<file path="src/rtl/apb_pkg.sv">
// Shared definitions for the APB register slave: bus widths, FSM states
// and the address decode rule used by apb_slave_regs.
// Optional feature macro: APB_SLAVE_WAIT_EN (wait-state insertion in the top).
package apb_pkg;

    localparam int APB_AW = 32;
    localparam int APB_DW = 32;

    typedef enum logic [1:0] {
        IDLE = 2'd0,
        WAIT = 2'd1,
        RESP = 2'd2
    } apb_state_e;

    // Word-aligned, inside the bank, and never a write to the read-only ID register.
    function automatic logic addr_ok(input logic [9:0] addr,
                                     input logic       write,
                                     input int         nregs);
        logic [7:0] idx;
        idx = addr[9:2];
        return (addr[1:0] == 2'b00) && (int'(idx) < nregs) && !(write && (idx == 8'd0));
    endfunction

endpackage

</file>
<file path="src/rtl/apb_regbank.sv">
// Register storage for the APB slave. Index 0 is a read-only ID constant;
// indices 1..NREGS-1 are writable and cleared by reset. Read is a plain
// combinational mux so the top can register it together with PREADY.
module apb_regbank
    import apb_pkg::*;
#(
    parameter int                NREGS    = 8,
    parameter logic [APB_DW-1:0] ID_VALUE = 32'hA5B0_0001
) (
    input  logic              clk_i,
    input  logic              rst_ni,
    input  logic              we_i,
    input  logic [7:0]        idx_i,
    input  logic [APB_DW-1:0] wdata_i,
    output logic [APB_DW-1:0] rdata_o
);

    logic [NREGS-1:0][APB_DW-1:0] reg_flat;

    assign reg_flat[0] = ID_VALUE;

    for (genvar gi = 1; gi < NREGS; gi++) begin : g_reg
        logic [APB_DW-1:0] q;

        // One writable word; only updated when the commit targets this index.
        always_ff @(posedge clk_i or negedge rst_ni) begin
            if (!rst_ni) begin
                q <= '0;
            end else if (we_i && (idx_i == 8'(gi))) begin
                q <= wdata_i;
            end
        end

        assign reg_flat[gi] = q;
    end

    // Read mux; out-of-range indices read as zero (the top flags them anyway).
    always_comb begin
        rdata_o = '0;
        for (int i = 0; i < NREGS; i++) begin
            if (idx_i == 8'(i)) begin
                rdata_o = reg_flat[i];
            end
        end
    end

endmodule

</file>
<file path="src/rtl/apb_slave_regs.sv">
// APB3 completer in front of a small register bank. A transfer walks
// IDLE -> WAIT -> RESP -> IDLE; PRDATA/PREADY/PSLVERR are all registered and
// PREADY is high for exactly the RESP cycle.
// Optional feature macro: APB_SLAVE_WAIT_EN. When defined, WAIT_CYCLES access
// edges are swallowed before the response; otherwise the first access edge
// completes the transfer and WAIT_CYCLES is ignored.
module apb_slave_regs
    import apb_pkg::*;
#(
    parameter int                NREGS       = 8,
    parameter int                WAIT_CYCLES = 2,
    parameter logic [APB_DW-1:0] ID_VALUE    = 32'hA5B0_0001
) (
    input  logic              PCLK,
    input  logic              PRESETn,
    input  logic              PSEL,
    input  logic              PENABLE,
    input  logic              PWRITE,
    input  logic [APB_AW-1:0] PADDR,
    input  logic [APB_DW-1:0] PWDATA,
    output logic [APB_DW-1:0] PRDATA,
    output logic              PREADY,
    output logic              PSLVERR
);

    apb_state_e        state_q, state_d;
    logic [9:0]        addr_q, addr_d;
    logic              write_q, write_d;
    logic [APB_DW-1:0] wdata_q, wdata_d;
    logic [APB_DW-1:0] prdata_q, prdata_d;
    logic              pready_q, pready_d;
    logic              pslverr_q, pslverr_d;

    logic              reg_we;
    logic [APB_DW-1:0] reg_rdata;
    logic              access_ok;

    // Address bits above the 256-word window do not take part in decode.
    logic [APB_AW-11:0] unused_paddr;
    assign unused_paddr = PADDR[APB_AW-1:10];

`ifdef APB_SLAVE_WAIT_EN
    localparam int CNT_W = (WAIT_CYCLES > 1) ? $clog2(WAIT_CYCLES + 1) : 1;
    logic [CNT_W-1:0] cnt_q, cnt_d;
`else
    logic [31:0] unused_wait_cycles;
    assign unused_wait_cycles = 32'(WAIT_CYCLES);
`endif

    assign access_ok = addr_ok(addr_q, write_q, NREGS);

    apb_regbank #(
        .NREGS    (NREGS),
        .ID_VALUE (ID_VALUE)
    ) u_regbank (
        .clk_i   (PCLK),
        .rst_ni  (PRESETn),
        .we_i    (reg_we),
        .idx_i   (addr_q[9:2]),
        .wdata_i (wdata_q),
        .rdata_o (reg_rdata)
    );

    // Transfer sequencing and response generation.
    always_comb begin
        state_d   = state_q;
        addr_d    = addr_q;
        write_d   = write_q;
        wdata_d   = wdata_q;
        prdata_d  = prdata_q;
        pready_d  = pready_q;
        pslverr_d = pslverr_q;
        reg_we    = 1'b0;
`ifdef APB_SLAVE_WAIT_EN
        cnt_d     = cnt_q;
`endif
        unique case (state_q)
            IDLE: begin
                pready_d  = 1'b0;
                pslverr_d = 1'b0;
                prdata_d  = '0;
                if (PSEL && !PENABLE) begin
                    state_d = WAIT;
                    addr_d  = PADDR[9:0];
                    write_d = PWRITE;
                    wdata_d = PWDATA;
`ifdef APB_SLAVE_WAIT_EN
                    cnt_d   = CNT_W'(WAIT_CYCLES);
`endif
                end
            end
            WAIT: begin
                if (!PSEL) begin
                    // Master walked away: drop the transfer without touching the bank.
                    state_d = IDLE;
                end else if (PENABLE) begin
`ifdef APB_SLAVE_WAIT_EN
                    if (cnt_q != '0) begin
                        cnt_d = cnt_q - 1'b1;
                    end else
`endif
                    begin
                        state_d   = RESP;
                        pready_d  = 1'b1;
                        pslverr_d = !access_ok;
                        reg_we    = write_q && access_ok;
                        prdata_d  = (!write_q && access_ok) ? reg_rdata : '0;
                    end
                end
            end
            RESP: begin
                // Any setup presented here is ignored; master retries from IDLE.
                state_d   = IDLE;
                pready_d  = 1'b0;
                pslverr_d = 1'b0;
                prdata_d  = '0;
            end
            default: begin
                state_d   = IDLE;
                pready_d  = 1'b0;
                pslverr_d = 1'b0;
                prdata_d  = '0;
            end
        endcase
    end

    // State and registered bus outputs.
    always_ff @(posedge PCLK or negedge PRESETn) begin
        if (!PRESETn) begin
            state_q   <= IDLE;
            addr_q    <= '0;
            write_q   <= 1'b0;
            wdata_q   <= '0;
            prdata_q  <= '0;
            pready_q  <= 1'b0;
            pslverr_q <= 1'b0;
        end else begin
            state_q   <= state_d;
            addr_q    <= addr_d;
            write_q   <= write_d;
            wdata_q   <= wdata_d;
            prdata_q  <= prdata_d;
            pready_q  <= pready_d;
            pslverr_q <= pslverr_d;
        end
    end

`ifdef APB_SLAVE_WAIT_EN
    // Wait-state down-counter.
    always_ff @(posedge PCLK or negedge PRESETn) begin
        if (!PRESETn) begin
            cnt_q <= '0;
        end else begin
            cnt_q <= cnt_d;
        end
    end
`endif

    assign PRDATA  = prdata_q;
    assign PREADY  = pready_q;
    assign PSLVERR = pslverr_q;

endmodule

</file>
<file path="config.mk">
export PLATFORM = asap7
export DESIGN_NAME = apb_slave_regs
export DESIGN_NICKNAME = d
export VERILOG_FILES = /design/src/rtl/apb_pkg.sv /design/src/rtl/apb_regbank.sv /design/src/rtl/apb_slave_regs.sv
export SDC_FILE = /design/constraint.sdc
export NUM_CORES = 1
export LEC_CHECK = 0
export BUFFER_PORTS_ARGS = -buffer_cell BUFx2_ASAP7_75t_R
export CORE_ASPECT_RATIO = 0.9
export CORE_UTILIZATION = 55
export CORNER = TC
export DETAILED_ROUTE_END_ITERATION = 10
export PLACE_DENSITY = 0.86
export SLEW_MARGIN = 30
export SYNTH_ARGS = -nofsm -noshare
export SYNTH_HDL_FRONTEND = slang
export SYNTH_SLANG_ARGS = --single-unit
</file>
<file path="constraint.sdc">
# times in ps, capacitances in fF
create_clock -name PCLK -period 370 [get_ports PCLK]
set_clock_uncertainty 5 [all_clocks]
set_input_delay 0 -clock PCLK [delete_from_list [all_inputs] [get_ports PCLK]]
set_output_delay 0 -clock PCLK [all_outputs]
set_load 0.5 [all_outputs]
</file>
# Word level (Yosys, flattened, before mapping)
# Index checks and enable logic that the tools add are counted.
# totals
regBits	303
# op_classes
magnitude_cmp	1
eq_ne	12
mux	25
n_reduce_logical	23
# ops
cell	count
32-bit 2-to-1 mux	12
8-bit by 3-bit equality test with 1-bit output, second input constant	4
8-bit by 2-bit equality test with 1-bit output, second input constant	2
1-bit logical AND	13
1-bit 2-to-1 mux	9
8-bit by 1-bit equality test with 1-bit output, second input constant	1
8-bit logical NOT	1
8-bit by 4-bit < comparator with 1-bit output, second input constant	1
2-bit 2-to-1 mux	3
2-bit != test, second input constant	3
2-bit AND reduction	3
1-bit logical NOT	4
2-bit logical NOT	2
2-bit one-hot mux with 2 select lines	1
3-bit != test, second input constant	1
2-bit by 1-bit equality test with 1-bit output, second input constant	1

# Longest topological paths before layout
# Gate-level depths: netlist of run 1.
# logic_depth
ltp_word	13
mapped_depth	9

# Modules after synthesis
# From an unflattened synthesis of run 1, not the netlist that was laid out.
# hier_totals
cells_unflattened	1386
hier_area_um2	215.070
# modules_own_cells
mod	instances	cells_each	area_each_um2	seq_area_each_um2
apb_regbank	1	1046	164.987	84.914
apb_slave_regs	1	340	50.082	29.947

# Worst setup path after synthesis of run 1
# Ideal clock, no wire load.
# synth_timing
kind	register -> register
startpoint	register addr_q[7]
endpoint	register u_regbank.g_reg[6].q[10]
setup_time_ps	24.2
arrival_time_ps	280.9
t_required_ps	340.8
path_slack_ps	60.0
path_stages_with_launch	8
synth_period_minus_slack_ps	310.0
cell_sequence	DFFASRHQNx1 AND5x2 BUFx4f NAND2x2 OR5x1 BUFx6f AND2x2 AOI21x1
# synth_between
elab_chain_len	9
# synth_lines
element	line_no	text
start, declared	apb_slave_regs.sv:27	logic [9:0] addr_q, addr_d;
start signal, assigned	apb_slave_regs.sv:139	addr_q <= addr_d;
parallel branches: the longest is 8 deep, another holds 8-bit by 4-bit < comparator with 1-bit output	-	
1-bit logical AND (*)	apb_regbank.sv:29	end else if (we_i && (idx_i == 8'(gi))) begin
end signal, assigned	apb_regbank.sv:30	q <= wdata_i;
end, declared	apb_regbank.sv:23	logic [APB_DW-1:0] q;
# Every way passes the cells marked *.
# A chain may end at the register's enable or synchronous reset.

# Worst setup path after layout of run 1
# layout_timing
startpoint	register addr_q[5]
endpoint	register u_regbank.g_reg[4].q[9]
# layout_between
elab_chain_len	9
# layout_lines
element	line_no
parallel branches: the longest is 8 deep, another holds 8-bit by 4-bit < comparator with 1-bit output	-
1-bit logical AND (*)	apb_regbank.sv:29
end signal, assigned	apb_regbank.sv:30
end, declared	apb_regbank.sv:23
# Marks and branches as above.

==> results by group, run 1 <==
Finish
  – Share of layout cells above drive strength 1: 0.3850
  – Filler instances: 1,839
  – Antenna cells: 0
  – Fin nets: 2,101
  – Area grow syn2layout: 21.48%
  – Area of the multi-input gates: 92.23 sq um
  – FF/Latch Area: 114.9 sq um
  – Final Non-Filler Cells: 2,197
  – Fin area: 270.8 sq um

Logic synthesis
  – Netlist Area Pre-Place: 222.9 sq um
  – #FFs+latches synth: 303
  – Synth top area share: 0.5152
  – Distinct cells, synth: 35
  – Top post-synthesis cells by area: DFFASRHQNx1 (52%), AOI21x1 (11%), AND2x2 (9.2%), AO21x1 (5.4%), BUFx2 (3.3%)
  – Cell taking the most area after synthesis: DFFASRHQNx1
  – Syn Area/Cell: 0.1579 sq um
  – Gate Count Post-Synth: 1,412
  – Warnings from Yosys: 1
  – Seq/Total Area, Yosys: 0.5152

Min path
  – Hold_sp: PWDATA[16]
  – Hold Path Depth: 7
  – Hold path endpoint: wdata_q[16]
  – HP Class: in2reg

Timing
  – Worst hold slack: 3.646 ps
  – Post-Route Setup TNS: 0 ps
  – Final min period: 359.7 ps
  – Setup violators final: 0
  – Final period util: 0.9722
  – Hold Violations, Final: 0
  – Max Slew Vio Count: 0
  – Tightest Pin Transition: 180.4 ps
  – Fmax achieved: 2780 MHz
  – Unrepaired setup endpoints after global routing: false
  – PnR worst setup slack: 10.30 ps
  – Rel. slew slack: 0.4363

Route
  – Routed vias/inst: 7.459
  – Final ANT Viol Nets: 0
  – Highest Signal Layer: M6
  – Detailed-route wire length: 5276 microns
  – M4 WL: 814 microns
  – DRT iter0 DRCs: 511
  – Via count: 16.39k
  – M2 Wirelength: 1650 microns
  – WL M3: 2689 microns
  – WL/cell: 2.401 microns
  – First drt pass iteration count: 6
  – DRC Markers: 0

Place
  – Inst Count DP: 1,856
  – DPL Wire Length: 3248 microns
  – Dpl ws: 13.70 ps
  – Placer Congestion: 0.5967
  – Area after DPL: 240.3 sq um
  – Port Buffers: 80

Critical path
  – Worst setup EP type: register
  – WS Path Type: reg2reg
  – R2R depth: 5
  – FF-to-FF Start: addr_q[5]
  – Reg2reg setup slack: 10 ps
  – CP arrival: 429 ps
  – Required @ worst endpoint: 439 ps
  – R2R Path End: u_regbank.g_reg[4].q[9]
  – CP Launch Type: register
  – Max FO, Critical Path: 21

Clocking
  – CTS sink count: 303
  – Total CTS buffers: 37
  – Clock slew at reported path FFs: 16 ps
  – Root buf cell: BUFx4
  – CTS tree: done
  – Number of H-tree levels: 2
  – Max clock buf depth: 3
  – Worst skew pair latency: 100 ps

Floorplanning
  – Chip width: 23.22 microns
  – # IOs: 103
  – CORE AREA: 400.1 sq um
  – Die height: 21.10 microns
  – Die area: 489.9 sq um
  – Starting Density: 0.5572
  – Rows: 70

Run status
  – Outcome: finished clean

Global routing
  – Largest net degree at the start of global routing: 103
  – First-pass GRT wire length: 8146 microns
  – GRT Overall Usage: 0.1296
  – Vias in the first global route: 14.97k
  – Remaining global-route overflow: 0

Power and ir drop
  – Maximum vdd ir drop: 3.189 mV
  – P_leak: 227.4 nW
  – Pwr dens: 7610 nW/um^2

Job
  – Maximum capacitance violations: 0
==> logic make-up after synthesis <==
kind of cell / Yosys count / share of synthesized area
AOI/OAI and AO/OA: 501 / 0.2579
buffers and inverters: 224 / 0.07109
DFF: 303 / 0.5152
other: 1 / 0.0001962
and+or+nand+nor: 383 / 0.1556
==> metrics by stage <==
| stage | power [mW] | util |
|---|---|---|
| 2_1_floorplan | 1.102 | - |
| 3_3_place_gp | 1.155 | 0.6006 |
| 3_5_place_dp | 1.160 | 0.6006 |
| 4_1_cts | 2.042 | 0.6749 |
| 5_1_grt | 2.109 | 0.6769 |
| 6_report | 2.061 | 0.6769 |
==> sequential cells by signal, indices dropped and copies added (netlist names) <==
signal and cells:
state_q 2, wdata_q 32, PRDATA 32, PSLVERR 1
PREADY 1, u_regbank.g.q 224, write_q 1, addr_q 10
==> placed cells by master (no fill, tap or decap), types with 25 or more instances in the layout <==
| cell | instances |
|---|---|
| NAND2x1 | 41 |
| AO21x1 | 138 |
| INVx1 | 82 |
| BUFx2 | 361 |
| AO221x1 | 42 |
| BUFx3 | 53 |
| NOR2x1 | 45 |
| DFFASRHQNx1 | 303 |
| TIEHIx1 | 303 |
| AND2x2 | 234 |
| AND3x1 | 27 |
| AOI21x1 | 202 |
| OA21x2 | 25 |
| BUFx8 | 43 |
==> cell type report <==
cell class / count / area share
flip-flops and latches: 303 / 0.4241
multi-input cells: 884 / 0.3406
repair buffers: 420 / 0.1217
tie cells: 303 / 0.04894
clock buffers: 61 / 0.03532
well taps: 140 / 0.01507
inverters: 83 / 0.01346
clock inverters: 3 / 0.0008076
==> how the worst max path moves through the flow <==
stage | from | to | slack (ps)
2_1_floorplan | addr_q[7] | u_regbank.g_reg[6].q[10] | 60
3_3_place_gp | addr_q[5] | u_regbank.g_reg[5].q[0] | 19
3_5_place_dp | addr_q[5] | u_regbank.g_reg[5].q[0] | 14
4_1_cts | addr_q[5] | u_regbank.g_reg[5].q[21] | 6
5_1_grt | addr_q[9] | u_regbank.g_reg[4].q[9] | 4
6_report | addr_q[5] | u_regbank.g_reg[4].q[9] | 10
==> layer usage <==
layer  global-route usage  vias up
M5                0.02168        2
M6                      0        0
M7                      0        -
M4                0.02760      121
M2                 0.3153     9070
M3                 0.2709     1450
M1                      -     5744
==> critical path, stage by stage (launching register included) <==
cell and delay, ps:
DFFASRHQNx1 72, AND5x2 65, AND5x2 64, NAND3x1 64
AND2x2 46, AOI21x1 13
==> synthesized netlist by cell type (all sizes together) <==
cell and count:
DFFASRHQN 303, AND2 236, AOI21 202, BUF 141, AO21 138, INV 83
NOR2 45, AO221 42, NAND2 42, AND3 28, OA21 25, OAI22 23
OAI21 18, OA211 12, AO32 11, AOI221 11, OR2 11, OA22 9
OA33 9, OR5 6, NAND3 4, OR3 4, AND4 3, AND5 2
OR4 2, OA222 1, TIEHI 1
==> power breakdown <==
group          internal [mW]  switching (mW)  leakage, nW
clock network          0.490           0.350         13.1
logic                  0.149           0.183          157
registers              0.800          0.0896         57.5
==> repair_timing <==
item | CTS | global route
endpoints found under the setup margin | 0 | 24
hold buffers | 272 | 2
hold endpoints to repair | 284 | 2
setup buffers | 0 | 2
Power figures use the tool's default switching activity.
==> inputs of run 2 (changes only) <==
--- a/config.mk
+++ b/config.mk
@@ -11,6 +11,8 @@
 export CORNER = TC
 export DETAILED_ROUTE_END_ITERATION = 10
 export PLACE_DENSITY = 0.86
+export SETUP_SLACK_MARGIN = 30.0
+export SKIP_LAST_GASP = 1
 export SLEW_MARGIN = 30
 export SYNTH_ARGS = -nofsm -noshare
 export SYNTH_HDL_FRONTEND = slang
==> run 2 against run 1 <==
Effect of this change: cell area is 0.52% higher; sequential cell count is the same; critical path depth rose by 1; power is 0.40% higher; wire length up 0.34%; setup slack gained 21 ps; fmax is 6.2% higher; global-route usage barely moved; register-to-register slack better by 21 ps; die area unchanged; clock-buffer cell count stayed put; largest cell class unchanged.
==> results by group, run 2 (synthesis gave the netlist of run 1 again) <==
Finish
  – Share of layout cells above drive strength 1: 0.3887
  – FF/Latch Area: 114.9 sq um
  – Commonest cells after routing, fill and taps aside: BUFx2 (361), DFFASRHQNx1 (303), TIEHIx1 (303)
  – Area of the multi-input gates: 92.38 sq um
  – Antenna cells: 0
  – Final Core Density: 0.6804
  – Most common cell after layout, fill and taps aside: BUFx2
  – Most flop-heavy register: u_regbank.g.q
  – Max reg flops: 224
  – Area grow syn2layout: 22.11%
  – Fin nets: 2,110
  – Fin area: 272.2 sq um
  – Filler instances: 1,827
  – Final Non-Filler Cells: 2,206

Global routing
  – First-pass GRT wire length: 8168 microns
  – GRT Overall Usage: 0.1301
  – Remaining global-route overflow: 0
  – Vias in the first global route: 15.08k
  – Largest net degree at the start of global routing: 103

Critical path
  – Max FO, Critical Path: 22
  – R2R Path End: u_regbank.g_reg[4].q[15]
  – CP arrival: 411 ps
  – Worst setup EP type: register
  – CP Launch Type: register
  – Reg2reg setup slack: 31 ps
  – WS Path Type: reg2reg
  – FF-to-FF Start: addr_q[8]
  – Required @ worst endpoint: 443 ps
  – R2R depth: 6

Route
  – Via count: 16.40k
  – DRC Markers: 0
  – Final ANT Viol Nets: 0
  – Detailed-route wire length: 5294 microns
  – First drt pass iteration count: 4
  – WL/cell: 2.400 microns
  – DRT iter0 DRCs: 541
  – Routed vias/inst: 7.432

Floorplanning
  – Die area: 489.9 sq um
  – Chip width: 23.22 microns
  – # IOs: 103
  – CORE AREA: 400.1 sq um
  – Starting Density: 0.5572
  – Rows: 70
  – Die height: 21.10 microns

Timing
  – Hold Violations, Final: 0
  – Fmax achieved: 2953 MHz
  – Setup violators final: 0
  – Unrepaired setup endpoints after global routing: true
  – Final period util: 0.9151
  – Rel. slew slack: 0.4239
  – Max Slew Vio Count: 0
  – Worst hold slack: 3.583 ps
  – Tightest Pin Transition: 184.3 ps
  – PnR worst setup slack: 31.40 ps
  – Final min period: 338.6 ps
  – Post-Route Setup TNS: 0 ps

Power and ir drop
  – Total chip power: 2.069 mW
  – Net Sw Power: 0.6237 mW
  – Clock share of power: 0.406
  – Gate power share: 0.166
  – Reg power frac: 0.428
  – Maximum vdd ir drop: 3.176 mV
  – P_leak: 230.1 nW
  – Pwr dens: 7601 nW/um^2
  – Switch share: 0.3014
  – Internal power contribution: 1.445 mW

Clocking
  – Number of H-tree levels: 2
  – CTS sink count: 303
  – Max clock buf depth: 3
  – Clock slew at reported path FFs: 16 ps
  – Worst skew pair latency: 100 ps
  – Root buf cell: BUFx4
  – Total CTS buffers: 37
  – CTS tree: done

Run status
  – Outcome: finished clean

Place
  – Inst Count DP: 1,856
  – Port Buffers: 80
  – Area after DPL: 240.3 sq um
  – Dpl ws: 13.70 ps
  – Placer Congestion: 0.5967
  – DPL Wire Length: 3248 microns

Min path
  – HP Class: in2reg
  – Hold path endpoint: wdata_q[16]
  – Hold Path Depth: 7
  – Hold_sp: PWDATA[16]

Job
  – Maximum capacitance violations: 0
run 2: worst max-delay path, stage by stage, from the launching register on:
cell	delay, ps
DFFASRHQNx1	63
AND5x2	59
BUFx3	30
AND3x2	39
AND4x1	42
BUFx10	34
OA21x2	29
run 2: timing repair:
action	4_1_cts	5_1_grt
pin swaps	1	3
gates cloned	0	0
endpoints found under the hold margin	284	2
hold buffers	272	2
setup endpoints to repair	204	170
setup buffers	8	3
run 2: how the worst max path moves through the flow:
stage,start,end,slack (ps),cells past startpoint
4_1_cts,addr_q[9],u_regbank.g_reg[5].q[21],28,6
3_3_place_gp,addr_q[5],u_regbank.g_reg[5].q[0],19,6
5_1_grt,addr_q[7],u_regbank.g_reg[4].q[14],26,6
2_1_floorplan,addr_q[7],u_regbank.g_reg[6].q[10],60,7
6_report,addr_q[8],u_regbank.g_reg[4].q[15],31,6
3_5_place_dp,addr_q[5],u_regbank.g_reg[5].q[0],14,6
run 2: cell type report:
| class | instances | share of cell area |
|---|---|---|
| clock buffers | 61 | 0.03514 |
| clock inverters | 3 | 0.0008034 |
| inverters | 83 | 0.01339 |
| multi-input cells | 884 | 0.3394 |
| flip-flops and latches | 303 | 0.4220 |
| well taps | 140 | 0.01500 |
| tie cells | 303 | 0.04869 |
| repair buffers | 429 | 0.1257 |
run 2: power by group through the flow:
stage	Combinational, mW	Sequential (mW)	Clock (mW)
final	0.344	0.885	0.840
after global routing	0.358	0.887	0.873
after CTS	0.328	0.885	0.836
after detailed placement	0.254	0.906	0
after global placement	0.250	0.905	0
after floorplan	0.274	0.828	0
run 2: metal layers:
metal / routed length (microns) / vias up / GRT usage
M6: 4 / 0 / 0
M4: 847 / 131 / 0.02863
M5: 121 / 2 / 0.02298
M3: 2699 / 1549 / 0.2717
M2: 1622 / 8953 / 0.3146
M7: 0 / - / 0
M1: - / 5761 / -
==> inputs of run 3 (changes only) <==
--- a/config.mk
+++ b/config.mk
@@ -7,6 +7,7 @@
 export LEC_CHECK = 0
 export BUFFER_PORTS_ARGS = -buffer_cell BUFx2_ASAP7_75t_R
 export CORE_ASPECT_RATIO = 0.9
+export CORE_MARGIN = 1.2
 export CORE_UTILIZATION = 55
 export CORNER = TC
 export DETAILED_ROUTE_END_ITERATION = 10
==> run 3 against run 2 <==
Effect of this change: clock power fell by 6.1%; die area grew 3.7%; fmax fell by 0.87%; combinational power is 1% higher; cell count stayed put; register-to-register slack worse by 3 ps; cell area hardly changed; global-route usage shrank 0.29 points; setup slack worse by 3.0 ps; sequential cell count did not move; sequential power about the same; core utilization about the same; critical endpoint is now u_regbank.g_reg[2].q[8]; largest power group unchanged.
==> results by group, run 3 (synthesis gave the netlist of run 1 again) <==
Run status
  – Outcome: finished clean

Job
  – Maximum capacitance violations: 0

Clocking
  – Clock slew at reported path FFs: 17 ps
  – CTS sink count: 303
  – Total CTS buffers: 37
  – Worst skew pair latency: 101 ps
  – Number of H-tree levels: 2
  – CTS tree: done
  – Root buf cell: BUFx4
  – Max clock buf depth: 3

Critical path
  – Required @ worst endpoint: 441 ps
  – CP Launch Type: register
  – CP Cell Sequence: AND5x2, BUFx6f, NAND2x2, OR5x1, BUFx4f, AND2x2, AOI21x1
  – WS Path Type: reg2reg
  – Max FO, Critical Path: 15
  – CP arrival: 413 ps
  – Crit path largest cell delay: 70 ps
  – Worst setup EP type: register
  – Worst setup path startpoint: addr_q[9]
  – FF-to-FF Start: addr_q[9]
  – R2R depth: 7
  – Reg2reg setup slack: 28 ps
  – R2R Path End: u_regbank.g_reg[2].q[8]
  – CP max-delay cell: DFFASRHQNx1

Timing
  – Post-Route Setup TNS: 0 ps
  – Final min period: 341.6 ps
  – Hold Violations, Final: 0
  – Rel. slew slack: 0.5438
  – Max Slew Vio Count: 0
  – Unrepaired setup endpoints after global routing: true
  – PnR worst setup slack: 28.43 ps
  – Setup violators final: 0
  – Final period util: 0.9232
  – Tightest Pin Transition: 146.0 ps
  – Fmax achieved: 2928 MHz

Floorplanning
  – Die height: 21.50 microns
  – Chip width: 23.62 microns
  – CORE AREA: 400.1 sq um
  – # IOs: 103
  – Die area: 507.8 sq um
  – Rows: 70
  – Starting Density: 0.5572

Min path
  – Hold_sp: PWDATA[17]
  – HP Class: in2reg
  – Hold path endpoint: wdata_q[17]
  – Hold Path Depth: 7

Global routing
  – First-pass GRT wire length: 8237 microns
  – Vias in the first global route: 14.97k
  – GRT Overall Usage: 0.1272
  – Remaining global-route overflow: 0
  – Largest net degree at the start of global routing: 85

Route
  – First drt pass iteration count: 4
  – DRC Markers: 0
  – Via count: 16.29k
  – WL/cell: 2.456 microns
  – Detailed-route wire length: 5418 microns
  – Final ANT Viol Nets: 0
  – DRT iter0 DRCs: 415
  – Routed vias/inst: 7.383

Finish
  – Final Non-Filler Cells: 2,206
  – Most common cell after layout, fill and taps aside: BUFx2
  – Area grow syn2layout: 22.05%
  – Filler instances: 1,796
  – Antenna cells: 0
  – Fin nets: 2,112
  – Most flop-heavy register: u_regbank.g.q
  – Max reg flops: 224
  – Final Core Density: 0.6801
  – Share of layout cells above drive strength 1: 0.3911
  – Commonest cells after routing, fill and taps aside: BUFx2 (367), DFFASRHQNx1 (303), TIEHIx1 (303)

Power and ir drop
  – Total chip power: 2.022 mW
  – P_leak: 230.4 nW
  – Maximum vdd ir drop: 3.684 mV
  – Pwr dens: 7433 nW/um^2

Place
  – Dpl ws: 7.138 ps
  – Placer Congestion: 0.5808
  – Inst Count DP: 1,850
  – Port Buffers: 80
  – DPL Wire Length: 3237 microns
## run 3: cell count changes in the layout (fill, tap and decap cells not counted), moves of 3 or more
cell / before / now
BUFx8: 43 / 40
BUFx5: 3 / 0
BUFx2: 361 / 367
BUFx10: 10 / 7
BUFx6f: 11 / 18
BUFx3: 53 / 46
## run 3: stage by stage
stage,cell area (sq um),hold WS (ps)
5_1_grt,272.1,0.5612
4_1_cts,270.2,0.7500
3_5_place_dp,240.0,14.33
3_3_place_gp,240.0,14.28
6_report,272.1,4.378
2_1_floorplan,236.1,-26.16
## run 3: worst max path at each step
stage,end,slack [ps],depth (start not counted)
6_report,u_regbank.g_reg[2].q[8],28,7
4_1_cts,u_regbank.g_reg[6].q[17],25,7
3_5_place_dp,u_regbank.g_reg[3].q[11],7,6
2_1_floorplan,u_regbank.g_reg[6].q[10],60,7
5_1_grt,u_regbank.g_reg[4].q[31],26,7
3_3_place_gp,u_regbank.g_reg[3].q[10],17,6
## run 3: cell type report
class,count,area (sq um),area share
Clock buffer,59,8.719,0.03204
Clock inverter,3,0.2479,0.0009109
Inverter,83,3.645,0.01340
Multi-Input combinational cell,884,92.73,0.3408
Sequential cell,303,114.9,0.4221
Tap cell,140,4.082,0.01500
Tie cell,303,13.25,0.04871
Timing Repair Buffer,431,34.55,0.1270
## run 3: power by group
part	internal (mW)	switching, mW	total [mW]
Combinational	0.157	0.191	0.348
Sequential	0.800	0.0862	0.886
Clock	0.441	0.348	0.789
## run 3: routing by layer
metal	up-vias	global-route usage	wire, microns
M7	-	0	0
M6	0	0	4
M5	8	0.02619	142
M4	139	0.02915	844
M3	1439	0.2733	2788
M2	8940	0.2916	1637
M1	5762	-	-
## run 3: what timing repair did
action	in CTS	in global routing
setup buffers	6	10
hold buffers	276	0
endpoints found under the setup margin	135	206
endpoints found under the hold margin	329	0
gates cloned	0	2
pin swaps	1	3
## run 3: critical path: cells and delay by family (launching register included)
| family | cells | cell delay [ps] |
|---|---|---|
| AO/OA/AOI/OAI | 1 | 12 |
| flip-flops | 1 | 70 |
| buffers and inverters | 2 | 58 |
| AND/OR/NAND/NOR | 4 | 163 |
